### config.mk
export PLATFORM = ihp-sg13g2
export DESIGN_NAME = controlador_transacao
export DESIGN_NICKNAME = d
export VERILOG_FILES = /design/src/rtl/controlador_transacao.sv
export SDC_FILE = /design/constraint.sdc
export NUM_CORES = 1
export LEC_CHECK = 0
export ABC_AREA = 0
export BUFFER_PORTS_ARGS = -buffer_cell sg13g2_buf_2
export CORE_ASPECT_RATIO = 0.75
export CORE_MARGIN = 22
export CORE_UTILIZATION = 29
export DETAILED_ROUTE_END_ITERATION = 6
export GPL_TIMING_DRIVEN = 0
export PLACE_DENSITY = 0.52
export SLEW_MARGIN = 20
export SYNTH_ARGS = -nofsm -noshare
export SYNTH_HDL_FRONTEND = slang
export SYNTH_SLANG_ARGS = --single-unit
### constraint.sdc
create_clock -name clk -period 2 [get_ports clk]
set_input_delay 0.4 -clock clk [delete_from_list [all_inputs] [get_ports clk]]
set_output_delay 0.4 -clock clk [all_outputs]
set_load 0.05 [all_outputs]
### src/rtl/controlador_transacao.sv
// Transaction controller for a vending machine.
// Handles product selection, checks the price against the external price
// memory, accumulates coins, dispenses the product, returns change, and
// cancels on request or after an inactivity timeout.
module controlador_transacao #(
    parameter int unsigned TIMEOUT = 255
) (
    input  logic       clk,
    input  logic       rst,
    input  logic [3:0] codigo_in,
    input  logic       selecionar,
    input  logic [1:0] moeda,
    input  logic       cancelar,
    input  logic [3:0] valor_preco,
    input  logic       produto_existe,
    output logic [3:0] codigo_produto,
    output logic       liberar_produto,
    output logic [4:0] troco,
    output logic       troco_valido,
    output logic       erro_produto,
    output logic [4:0] credito,
    output logic [1:0] estado
);

    typedef enum logic [1:0] {
        ESPERA    = 2'b00,
        VERIFICA  = 2'b01,
        PAGAMENTO = 2'b10,
        ENTREGA   = 2'b11
    } estado_t;

    estado_t    estado_atual;
    estado_t    estado_prox;

    logic [3:0] preco;
    logic [3:0] preco_prox;
    logic [7:0] inativo;
    logic [7:0] inativo_prox;

    logic [3:0] codigo_prox;
    logic [4:0] credito_prox;
    logic [4:0] troco_prox;
    logic       troco_valido_prox;
    logic       liberar_prox;
    logic       erro_prox;

    logic [4:0] valor_moeda;
    logic [4:0] soma;
    logic [8:0] inativo_inc;
    logic       expirou;

    // Coin decoding to R$0.25 units, next credit and timeout detection.
    always_comb begin
        valor_moeda = '0;
        case (moeda)
            2'b01:   valor_moeda = 5'd1;
            2'b10:   valor_moeda = 5'd2;
            2'b11:   valor_moeda = 5'd4;
            default: valor_moeda = '0;
        endcase
        soma        = credito + valor_moeda;
        inativo_inc = {1'b0, inativo} + 9'd1;
        // An idle cycle that brings the counter to TIMEOUT cancels in that same edge.
        expirou     = (moeda == 2'b00) && (inativo_inc >= 9'(TIMEOUT));
    end

    // Next-state and next-output logic. All outputs are registered from these.
    always_comb begin
        estado_prox       = estado_atual;
        codigo_prox       = codigo_produto;
        credito_prox      = credito;
        preco_prox        = preco;
        inativo_prox      = inativo;
        troco_prox        = '0;
        troco_valido_prox = 1'b0;
        liberar_prox      = 1'b0;
        erro_prox         = 1'b0;

        case (estado_atual)
            ESPERA: begin
                if (selecionar) begin
                    codigo_prox  = codigo_in;
                    credito_prox = '0;
                    estado_prox  = VERIFICA;
                end
            end

            VERIFICA: begin
                if (produto_existe) begin
                    preco_prox   = valor_preco;
                    inativo_prox = '0;
                    if (valor_preco == 4'd0)
                        estado_prox = ENTREGA;
                    else
                        estado_prox = PAGAMENTO;
                end else begin
                    erro_prox   = 1'b1;
                    estado_prox = ESPERA;
                end
            end

            PAGAMENTO: begin
                if (cancelar || expirou) begin
                    troco_prox        = credito;
                    troco_valido_prox = 1'b1;
                    credito_prox      = '0;
                    inativo_prox      = '0;
                    estado_prox       = ESPERA;
                end else if (moeda != 2'b00) begin
                    credito_prox = soma;
                    inativo_prox = '0;
                    if (soma >= {1'b0, preco})
                        estado_prox = ENTREGA;
                end else begin
                    inativo_prox = inativo_inc[7:0];
                end
            end

            ENTREGA: begin
                liberar_prox      = 1'b1;
                troco_valido_prox = 1'b1;
                troco_prox        = credito - {1'b0, preco};
                credito_prox      = '0;
                estado_prox       = ESPERA;
            end

            default: estado_prox = ESPERA;
        endcase
    end

    // State and output registers with asynchronous reset.
    always_ff @(posedge clk or posedge rst) begin
        if (rst) begin
            estado_atual    <= ESPERA;
            codigo_produto  <= '0;
            credito         <= '0;
            preco           <= '0;
            inativo         <= '0;
            troco           <= '0;
            troco_valido    <= 1'b0;
            liberar_produto <= 1'b0;
            erro_produto    <= 1'b0;
        end else begin
            estado_atual    <= estado_prox;
            codigo_produto  <= codigo_prox;
            credito         <= credito_prox;
            preco           <= preco_prox;
            inativo         <= inativo_prox;
            troco           <= troco_prox;
            troco_valido    <= troco_valido_prox;
            liberar_produto <= liberar_prox;
            erro_produto    <= erro_prox;
        end
    end

    assign estado = estado_atual;

endmodule

==> flow_summary_export.csv, run 1 <==
group,metric,value,unit
critical_path,cp-startpoint,"credito[1]$_DFFE_PP0P_",
sta,period_share,0.687,
clocking,cts_sinks,31,
logic_synthesis,yosysWarnings,1,
detailed_routing,drt_first_iter_violations,65,
finish,multi_input_area,1450,um2
clocking,clk_pin_slew,0.04,ns
global_route,grt_pass1_wl,9400,um
finish,diodes,0,
die,die_width,164,um
sta,setup_viol,0,
sta,relSlewSlack,0.839,
detailed_routing,ant_nets,0,
die,nWellTaps,0,
critical_path,cpPeakStageDelay,0.21,ns
clocking,cts_root_buf,"buf_4",
die,row_count,23,
sta,fmax,727,MHz
placed_design,numPortBuffers,32,
clocking,clk_path_buf_depth,2,
logic_synthesis,synth_compound_area_frac,0.147,
placed_design,dp_hpwl,4760,um
die,start_util,0.301,
critical_path,critPathLaunchType,"flop",
detailed_routing,drt-metal2-wl,2920,um
global_route,gr-usage-all-layers,0.0393,
critical_path,cp_common_cell,"a21o_1",
finish,most-common-layout-cells,"buf_2 (36), dfrbpq_1 (31), o21ai_1 (23)",
logic_synthesis,ys_types,31,
logic_synthesis,syn_nets,207,
finish,final_layout_size_suffix_gt1_frac,0.215,
critical_path,critical_path.top_delay_family,"compound AO/OA/AOI/OAI gates",
global_route,grt_max_degree,9,
finish,seq_area,1520,um2
clocking,cts_hold_buf,0,
critical_path,required,2.11,ns
detailed_routing,viasPerCell,6.02,
sta,fin_tns_setup,0,ns
clocking,htreeDepth,3,
clocking,post_cts_resized,0,
outcome,status,"complete, no violations",
logic_synthesis,synthSimpleGateAreaFrac,0.208,
critical_path,r2r-start,"credito[1]$_DFFE_PP0P_",
die,chipHeight,134,um
finish,areaGrowthSynthToFinish,15.4,%
pwr,p_leak,441,nW
logic_synthesis,synth_comb_area_leader,"simple AND/OR/NAND/NOR gates",
logic_synthesis,seq_area_frac_synth,0.484,
run,drv_cap,0,
global_route,antenna_found_initial,0,
pwr,peakVddDrop,10.6,mV
critical_path,crit_type,"flop to flop",
detailed_routing,vias,1456,
detailed_routing,dr.pass1.iters,4,
critical_path,worstPathCellList,"buf_8, buf_1, nand3_1, a21oi_1, and2_1, xor2_1, a21o_1, a21o_1",
detailed_routing,wl_metal4,26,um
detailed_routing,metal3_length,3190,um
critical_path,crit_slowest_cell,"a21oi_1",
sta,hold_viol,0,
critical_path,critPathMaxFanout,8,
finish,num-fill-cells,683,
finish,utilization,0.347,
finish,final_common_cell,"buf_2",
detailed_routing,wl,6140,um
die,core-area,10400,um2
clocking,cts_tree,"done",
logic_synthesis,synth_seq_cells,31,
critical_path,cp_num_buf_inv,2,
logic_synthesis,yosys_most_used_dff,"dfrbpq_1",
logic_synthesis,synthXorXnorAreaFrac,0.0555,
clocking,clk_latency,0.23,ns
logic_synthesis,synth_area,3140,um2
logic_synthesis,syn-instance-count,192,
die,io_pins,34,
global_route,grt_pass1_vias,1559,
min_path,hold_class,"primary input to flop",
logic_synthesis,syn_avg_cell_area,16.3,um2
sta,layout_min_cycle_time,1.37,ns
sta,grt_setup_unrepaired,"no",
critical_path,crit_arrival,1.49,ns
detailed_routing,drc,0,
sta,worst_slew_pin_slew,0.404,ns
die,dieArea,22000,um2
placed_design,dp_slack,0.415,ns
detailed_routing,wl_per_cell,25.4,um
sta,slew_violations,0,
sta,skew,0.00960,ns
sta,fanout_violations,0,
placed_design,gp_congestion,0.497,
finish,fin_nets,258,
logic_synthesis,muxShareOfSynthArea,0.0526,
clocking,post-cts-setup-buffers,0,
global_route,overflow,0,
sta,setup_ws,0.625,ns
pwr,powerDensity,522,nW/um2
clocking,cts_buffers,9,
critical_path,endpoint_kind,"flop",
min_path,worstHoldStart,"produto_existe",
[per-layer routing]
layer   part of all wire  vias to the layer above  track usage
Metal1                 -                      788            -
Metal2              0.48                      660       0.0858
Metal5                 0                        -            0
Metal3              0.52                        8       0.0725
Metal4            0.0042                        0            0
[sequential cells by signal, indices dropped and copies added (netlist names)]
signal / flops
credito: 5
troco_valido: 1
liberar_produto: 1
erro_produto: 1
troco: 5
inativo: 8
estado: 2
preco: 4
codigo_produto: 4
[logic make-up (layout without fill, tap and decap cells)]
family                    count (synthesis)  in the layout
xor gates and xnor gates                 12             12
muxes                                     9              9
and+or+nand+nor                          73             73
AOI/OAI and AO/OA                        46             46
DFF                                      31             31
buffers and inverters                    21             71
[final cells by class]
cell class / instances / share of cell area
clock inverters: 1 / 0.00150
multi-input cells: 140 / 0.401
clock buffers: 9 / 0.0361
plain buffers: 6 / 0.0230
repair buffers: 40 / 0.0962
flip-flops and latches: 31 / 0.419
inverters: 15 / 0.0225
[path summary, 6_finish.rpt]
check / endpoint / slack, ns / cells after the start
min: erro_produto$_DFF_PP0_ / 0.31 / 2
max: estado[0]$_DFFE_PP0P_ / 0.63 / 8
min reg2reg: codigo_produto[0]$_DFFE_PP0P_ / 0.32 / 1
max in group asynchronous: inativo[4]$_DFFE_PP0P_ / 1.12 / 4
min in group asynchronous: erro_produto$_DFF_PP0_ / 0.55 / 3
max reg2reg: estado[0]$_DFFE_PP0P_ / 0.63 / 8
[cell usage after synthesis, types with 2 or more instances]
cell / n / share of area
a22oi_1: 5 / 0.017
nand2b_1: 5 / 0.014
o21ai_1: 23 / 0.067
a21oi_1: 10 / 0.029
nor2b_1: 3 / 0.0087
nor3_1: 7 / 0.020
xor2_1: 5 / 0.023
dfrbpq_1: 31 / 0.48
a21o_1: 4 / 0.016
and2_1: 6 / 0.017
nor4_1: 2 / 0.0069
nand2_1: 18 / 0.042
buf_8: 2 / 0.015
xnor2_1: 7 / 0.032
nor2_1: 15 / 0.035
or3_1: 2 / 0.0081
nand3_1: 6 / 0.017
inv_1: 15 / 0.026
a221oi_1: 4 / 0.019
mux2_1: 8 / 0.046
buf_2: 4 / 0.012
[report_power, final]
| part | internal (W) | switching [W] |
|---|---|---|
| Sequential | 0.000981 | 0.0000533 |
| Combinational | 0.000210 | 0.000329 |
| Clock | 0.000166 | 0.000151 |
| Total | 0.00136 | 0.000534 |
[per-stage QoR]
step | area (um2) | instances | power [W] | hold slack, ns
detailed placement | 3490 | 232 | 0.00158 | 0.311
finish | 3620 | 242 | 0.00189 | 0.308
global placement | 3430 | 224 | 0.00157 | 0.309
CTS | 3620 | 242 | 0.00190 | 0.297
floorplan | 3140 | 192 | 0.00144 | 0.293
global route | 3620 | 242 | 0.00198 | 0.290
(Power assumes the default switching activity.)
==> inputs of run 2 (changes only) <==
--- a/config.mk
+++ b/config.mk
@@ -5,14 +5,14 @@
 export SDC_FILE = /design/constraint.sdc
 export NUM_CORES = 1
 export LEC_CHECK = 0
-export ABC_AREA = 0
+export ABC_AREA = 1
 export BUFFER_PORTS_ARGS = -buffer_cell sg13g2_buf_2
 export CORE_ASPECT_RATIO = 0.75
 export CORE_MARGIN = 22
 export CORE_UTILIZATION = 29
 export DETAILED_ROUTE_END_ITERATION = 6
 export GPL_TIMING_DRIVEN = 0
-export PLACE_DENSITY = 0.52
+export PLACE_DENSITY = 0.54
 export SLEW_MARGIN = 20
 export SYNTH_ARGS = -nofsm -noshare
 export SYNTH_HDL_FRONTEND = slang
==> constraint.sdc (replaced) <==
create_clock -name clk -period 1.2 [get_ports clk]
set_input_delay 0.24 -clock clk [delete_from_list [all_inputs] [get_ports clk]]
set_output_delay 0.24 -clock clk [all_outputs]
set_load 0.05 [all_outputs]
==> run 2 against run 1 <==
  * Non-clock buffer count grew 10
  * Core utilization grew 2.1 points
  * Register-to-register slack lost 0.59 ns
  * Hold slack lost 0.14 ns
  * Sequential share of layout area shrank 1.1 points
  * Highest routed layer unchanged
  * Critical path type unchanged
  * Global-route usage shrank 0.093 points
  * Synthesized area shrank 4.5%
  * Sequential power grew 83%
  * Clock-buffer cell count grew 6
  * Critical path depth grew 4
  * Maximum frequency grew 18%
==> flow_summary_export.csv, run 2 <==
group,metric,value,unit
critical_path,critPathLaunchType,"flop",
detailed_routing,drt-metal2-wl,3150,um
critical_path,endpoint_kind,"flop",
sta,worst_slew_pin_slew,0.235,ns
sta,slew_violations,0,
global_route,overflow,0,
pwr,p_total,0.00364,W
detailed_routing,drc,0,
clocking,cts_tree,"done",
pwr,peakVddDrop,10.7,mV
detailed_routing,metal3_length,2830,um
placed_design,dp_hpwl,4510,um
outcome,status,"complete, no violations",
critical_path,crit_slowest_cell,"dfrbpq_2",
clocking,cts_buffers,9,
finish,final_layout_size_suffix_gt1_frac,0.295,
detailed_routing,wl_metal4,42,um
finish,final_common_cell,"nand2_1",
die,io_pins,34,
finish,diodes,0,
clocking,htreeDepth,3,
logic_synthesis,syn_avg_cell_area,14.8,um2
min_path,hold_class,"primary input to flop",
detailed_routing,viasPerCell,5.40,
critical_path,crit_arrival,1.27,ns
logic_synthesis,yosysTopAreaCell,"dfrbpq_1",
critical_path,r2r_slack,0.04,ns
logic_synthesis,syn-instance-count,203,
pwr,p_leak,412,nW
global_route,grt_pass1_wl,8830,um
logic_synthesis,seq_area_frac_synth,0.507,
finish,num-fill-cells,689,
global_route,grt_pass1_vias,1414,
sta,hold_viol,0,
pwr,powerDensity,971,nW/um2
detailed_routing,vias,1486,
die,chipHeight,132,um
logic_synthesis,synth_area_leaders,"dfrbpq_1 (51%), nand2_1 (12%), nor2_1 (6.5%)",
sta,fmax,860,MHz
detailed_routing,ant_nets,0,
sta,skew,0.00788,ns
sta,period_share,0.969,
critical_path,critPathMaxFanout,6,
logic_synthesis,yosysWarnings,1,
logic_synthesis,yosysMostFrequentCell,"nand2_1",
clocking,clk_pin_slew,0.04,ns
clocking,cts_sinks,31,
detailed_routing,drt_first_iter_violations,68,
logic_synthesis,ys_types,21,
die,dieArea,21300,um2
global_route,grt_max_degree,9,
logic_synthesis,synth_area,3000,um2
finish,largest_reg_flops,8,
sta,hold_slack,0.172,ns
die,nWellTaps,0,
clocking,clk_latency,0.23,ns
detailed_routing,wl_per_cell,21.9,um
placed_design,numPortBuffers,33,
detailed_routing,dr.pass1.iters,4,
finish,fin_nets,285,
logic_synthesis,synth_seq_cells,31,
global_route,antenna_found_initial,0,
run,drv_cap,0,
critical_path,required,1.30,ns
sta,grt_setup_unrepaired,"yes",
placed_design,gp_congestion,0.515,
critical_path,crit_type,"flop to flop",
sta,setup_viol,0,
die,core-area,10200,um2
sta,layout_min_cycle_time,1.16,ns
finish,areaGrowthSynthToFinish,25.1,%
die,row_count,23,
die,start_util,0.294,
finish,registers.top_by_ff_count,"inativo",
logic_synthesis,netlist_top_cells_count,"nand2_1 (49), dfrbpq_1 (31), nor2_1 (27)",
sta,fanout_violations,0,
clocking,cts_root_buf,"buf_4",
logic_synthesis,yosysTopAreaCellShare,0.507,
logic_synthesis,syn_nets,218,
logic_synthesis,yosys_most_used_dff,"dfrbpq_1",
clocking,clk_path_buf_depth,2,
global_route,gr-usage-all-layers,0.0383,
finish,reg_top3,"inativo x8, credito x5, troco x5",
critical_path,worstPathCellList,"nand2_1, nor2_2, nand3_1, o21ai_1, nand2_1, nand2_2, nor2b_2, nand2_2, buf_2, inv_2, nor2_2, nor3_2",
die,die_width,161,um
finish,most-common-layout-cells,"nand2_1 (39), buf_2 (34), buf_1 (26)",
sta,relSlewSlack,0.906,
critical_path,cpPeakStageDelay,0.21,ns
detailed_routing,wl,6030,um
[run 2: power breakdown]
group	total, W	internal, W	switching [W]
Combinational	0.00115	0.000402	0.000753
Clock	0.000602	0.000333	0.000269
Sequential	0.00188	0.00177	0.000116
Total	0.00364	0.00250	0.00114
[run 2: cells by family (layout without fill, tap and decap cells)]
kind of cell	Yosys count	after routing	share of synthesized area
xor gates and xnor gates	9	9	0.0436
muxes	5	5	0.0303
and+or+nand+nor	116	116	0.316
AOI/OAI and AO/OA	21	21	0.0654
DFF	31	31	0.507
buffers and inverters	21	93	0.0381
[run 2: area by class of cell]
class | count | area, um2 | share of cell area
Clock buffer | 15 | 174 | 0.0464
Clock inverter | 1 | 5.44 | 0.00145
Sequential cell | 31 | 1530 | 0.408
Multi-Input combinational cell | 151 | 1440 | 0.383
Timing Repair Buffer | 56 | 483 | 0.129
Inverter | 21 | 122 | 0.0324
[run 2: repair_timing]
action | in CTS | in global routing
pin swaps | 4 | 16
endpoints found under the hold margin | 0 | 0
endpoints found under the setup margin | 12 | 14
hold buffers | 0 | 0
gates resized for setup | 6 | 20
setup buffers | 2 | 15
[run 2: critical path: cells and delay by family (launching register included)]
kind	cells	cell delay [ns]
AOI/OAI and AO/OA	1	0.06
buffers and inverters	2	0.11
DFF	1	0.21
and+or+nand+nor	9	0.67
[run 2: metrics by stage]
| step | area, um2 | cells | TNS (ns) | utilization | worst slack [ns] |
|---|---|---|---|---|---|
| after floorplan | 3000 | 203 | 0 | - | 0.00564 |
| after global placement | 3300 | 236 | -3.48 | 0.324 | -0.174 |
| after detailed placement | 3340 | 242 | -1.60 | 0.328 | -0.168 |
| after CTS | 3560 | 260 | 0 | 0.350 | 0.00412 |
| after global routing | 3750 | 275 | -1.06 | 0.368 | -0.0983 |
| final | 3750 | 275 | 0 | 0.368 | 0.0373 |
[run 2: final timing paths]
kind	cells past startpoint	start	to
worst min register to register	2	credito[0]$_DFFE_PP0P_	credito[0]$_DFFE_PP0P_
min in group asynchronous	3	rst	credito[2]$_DFFE_PP0P_
worst min-delay path	2	produto_existe	erro_produto$_DFF_PP0_
worst max register to register	12	inativo[3]$_DFFE_PP0P_	inativo[1]$_DFFE_PP0P_
max in group asynchronous	5	rst	codigo_produto[2]$_DFFE_PP0P_
worst max-delay path	12	inativo[3]$_DFFE_PP0P_	inativo[1]$_DFFE_PP0P_
[run 2: routing by layer]
metal   share of wire  vias up  global-route usage
Metal3           0.47       16              0.0659
Metal5              0        -                   0
Metal2           0.52      655              0.0899
Metal4         0.0070        0                   0
Metal1              -      815                   -
==> inputs of run 3 (changes only) <==
--- a/config.mk
+++ b/config.mk
@@ -5,7 +5,6 @@
 export SDC_FILE = /design/constraint.sdc
 export NUM_CORES = 1
 export LEC_CHECK = 0
-export ABC_AREA = 1
 export BUFFER_PORTS_ARGS = -buffer_cell sg13g2_buf_2
 export CORE_ASPECT_RATIO = 0.75
 export CORE_MARGIN = 22
==> run 3 against run 2 <==
  * The run now ends with setup timing unresolved
  * Largest cell class unchanged
  * Highest routed layer unchanged
  * Non-clock buffer count is 11 higher
  * Clock-buffer cell count stayed put
  * Clock power up 0.8%
  * Sequential share of layout area decreased by 1.4 points
==> flow_summary_export.csv, run 3 (synthesis results as in run 1) <==
group,metric,value,unit
outcome,status,"complete, but fails checks",
outcome,violations,"setup timing",
sta,worst_slew_pin_slew,0.292,ns
finish,largest_reg_flops,8,
detailed_routing,metal3_length,3450,um
detailed_routing,dr.pass1.iters,4,
clocking,cts_sinks,31,
critical_path,crit_arrival,1.33,ns
finish,final_common_cell,"buf_2",
placed_design,dpl_cell_area,3490,um2
finish,reg_top3,"inativo x8, credito x5, troco x5",
critical_path,critPathMaxFanout,6,
finish,num-fill-cells,705,
sta,slew_violations,0,
detailed_routing,wl,6660,um
placed_design,numPortBuffers,32,
critical_path,required,1.32,ns
detailed_routing,wl_per_cell,24.7,um
global_route,grt_max_degree,9,
pwr,switching_share,0.282,
finish,most-common-layout-cells,"buf_2 (37), buf_1 (32), dfrbpq_1 (26)",
sta,setup_viol,1,
sta,relSlewSlack,0.884,
die,row_count,23,
finish,fin_nets,279,
global_route,antenna_found_initial,0,
die,chipHeight,134,um
clocking,cts_root_buf,"buf_4",
sta,fanout_violations,0,
die,dieArea,22000,um2
clocking,clk_latency,0.23,ns
die,core-area,10400,um2
global_route,grt_pass1_wl,10300,um
min_path,hold_class,"primary input to flop",
clocking,htreeDepth,3,
sta,layout_min_cycle_time,1.22,ns
detailed_routing,ant_nets,0,
clocking,clk_path_buf_depth,2,
placed_design,dp_slack,-0.206,ns
sta,hold_viol,0,
clocking,cts_hold_buf,0,
sta,period_share,1.01,
global_route,gr-usage-all-layers,0.0430,
die,die_width,164,um
pwr,powerDensity,856,nW/um2
detailed_routing,wl_metal4,120,um
die,io_pins,34,
critical_path,critPathLaunchType,"flop",
sta,hold_slack,0.154,ns
pwr,p_int,0.00238,W
placed_design,dp_hpwl,4970,um
critical_path,r2r_slack,-0.02,ns
finish,registers.top_by_ff_count,"inativo",
finish,final_area,3870,um2
pwr,p_total,0.00331,W
finish,final_layout_size_suffix_gt1_frac,0.249,
sta,fmax,822,MHz
finish,diodes,0,
sta,setup_ws,-0.0163,ns
clocking,cts_buffers,9,
detailed_routing,viasPerCell,5.76,
detailed_routing,drc,0,
die,nWellTaps,0,
global_route,grt_pass1_vias,1605,
sta,skew,0.00737,ns
finish,areaGrowthSynthToFinish,23.4,%
detailed_routing,top_layer_used,"Metal4",
pwr,peakVddDrop,8.70,mV
run,drv_cap,0,
global_route,overflow,0,
detailed_routing,vias,1549,
pwr,p_seq_frac,0.519,
clocking,clk_pin_slew,0.04,ns
pwr,clkPwrFrac,0.183,
pwr,combPwrFrac,0.298,
pwr,p_sw,0.000933,W
critical_path,endpoint_kind,"flop",
detailed_routing,drt_first_iter_violations,65,
die,start_util,0.301,
sta,grt_setup_unrepaired,"yes",
placed_design,gp_congestion,0.521,
pwr,p_leak,421,nW
detailed_routing,drt-metal2-wl,3090,um
critical_path,crit_type,"flop to flop",
finish,utilization,0.371,
clocking,cts_tree,"done",
run 3: repair_timing:
action / CTS / global route
endpoints found under the hold margin: 0 / 0
pin swaps: 6 / 11
gates resized for setup: 7 / 6
endpoints found under the setup margin: 12 / 10
setup buffers: 15 / 8
run 3: area by class of cell:
cell class	count	area, um2	share of cell area
Multi-Input combinational cell	140	1480	0.383
Buffer	4	50.8	0.0131
Timing Repair Buffer	63	550	0.142
Clock inverter	1	5.44	0.00141
Sequential cell	31	1530	0.395
Clock buffer	15	174	0.0450
Inverter	15	81.6	0.0211
run 3: path summary, 6_finish.rpt:
| check | start | to | cells past startpoint |
|---|---|---|---|
| min in group asynchronous | rst | codigo_produto[3]$_DFFE_PP0P_ | 3 |
| worst max-delay path | preco[0]$_DFFE_PP0P_ | estado[0]$_DFFE_PP0P_ | 7 |
| worst min-delay path | produto_existe | erro_produto$_DFF_PP0_ | 2 |
| worst min register to register | estado[1]$_DFFE_PP0P_ | erro_produto$_DFF_PP0_ | 1 |
| worst max register to register | preco[0]$_DFFE_PP0P_ | estado[0]$_DFFE_PP0P_ | 7 |
| max in group asynchronous | rst | inativo[4]$_DFFE_PP0P_ | 4 |
run 3: critical path, cell delays in order, from the launching register on:
cell	delay [ns]
dfrbpq_2	0.20
nor2b_2	0.18
buf_1	0.11
o21ai_1	0.06
a221oi_1	0.21
or3_1	0.14
a221oi_1	0.08
a21o_1	0.13
run 3: per-stage QoR:
step                TNS (ns)  cells
floorplan                  0    192
global placement       -4.17    224
detailed placement     -1.83    232
CTS                        0    262
global route          -0.349    269
finish               -0.0163    269
run 3: power by group through the flow:
stage	Combinational [W]	Clock, W	Sequential (W)
detailed placement	0.000901	0	0.00174
CTS	0.000946	0.000631	0.00172
global placement	0.000881	0	0.00173
global route	0.00109	0.000669	0.00173
finish	0.000987	0.000607	0.00172
floorplan	0.000524	0	0.00188
run 3: metal layers:
metal	vias up	GRT usage
Metal1	839	-
Metal2	684	0.0919
Metal3	26	0.0809
Metal4	0	0
Metal5	-	0
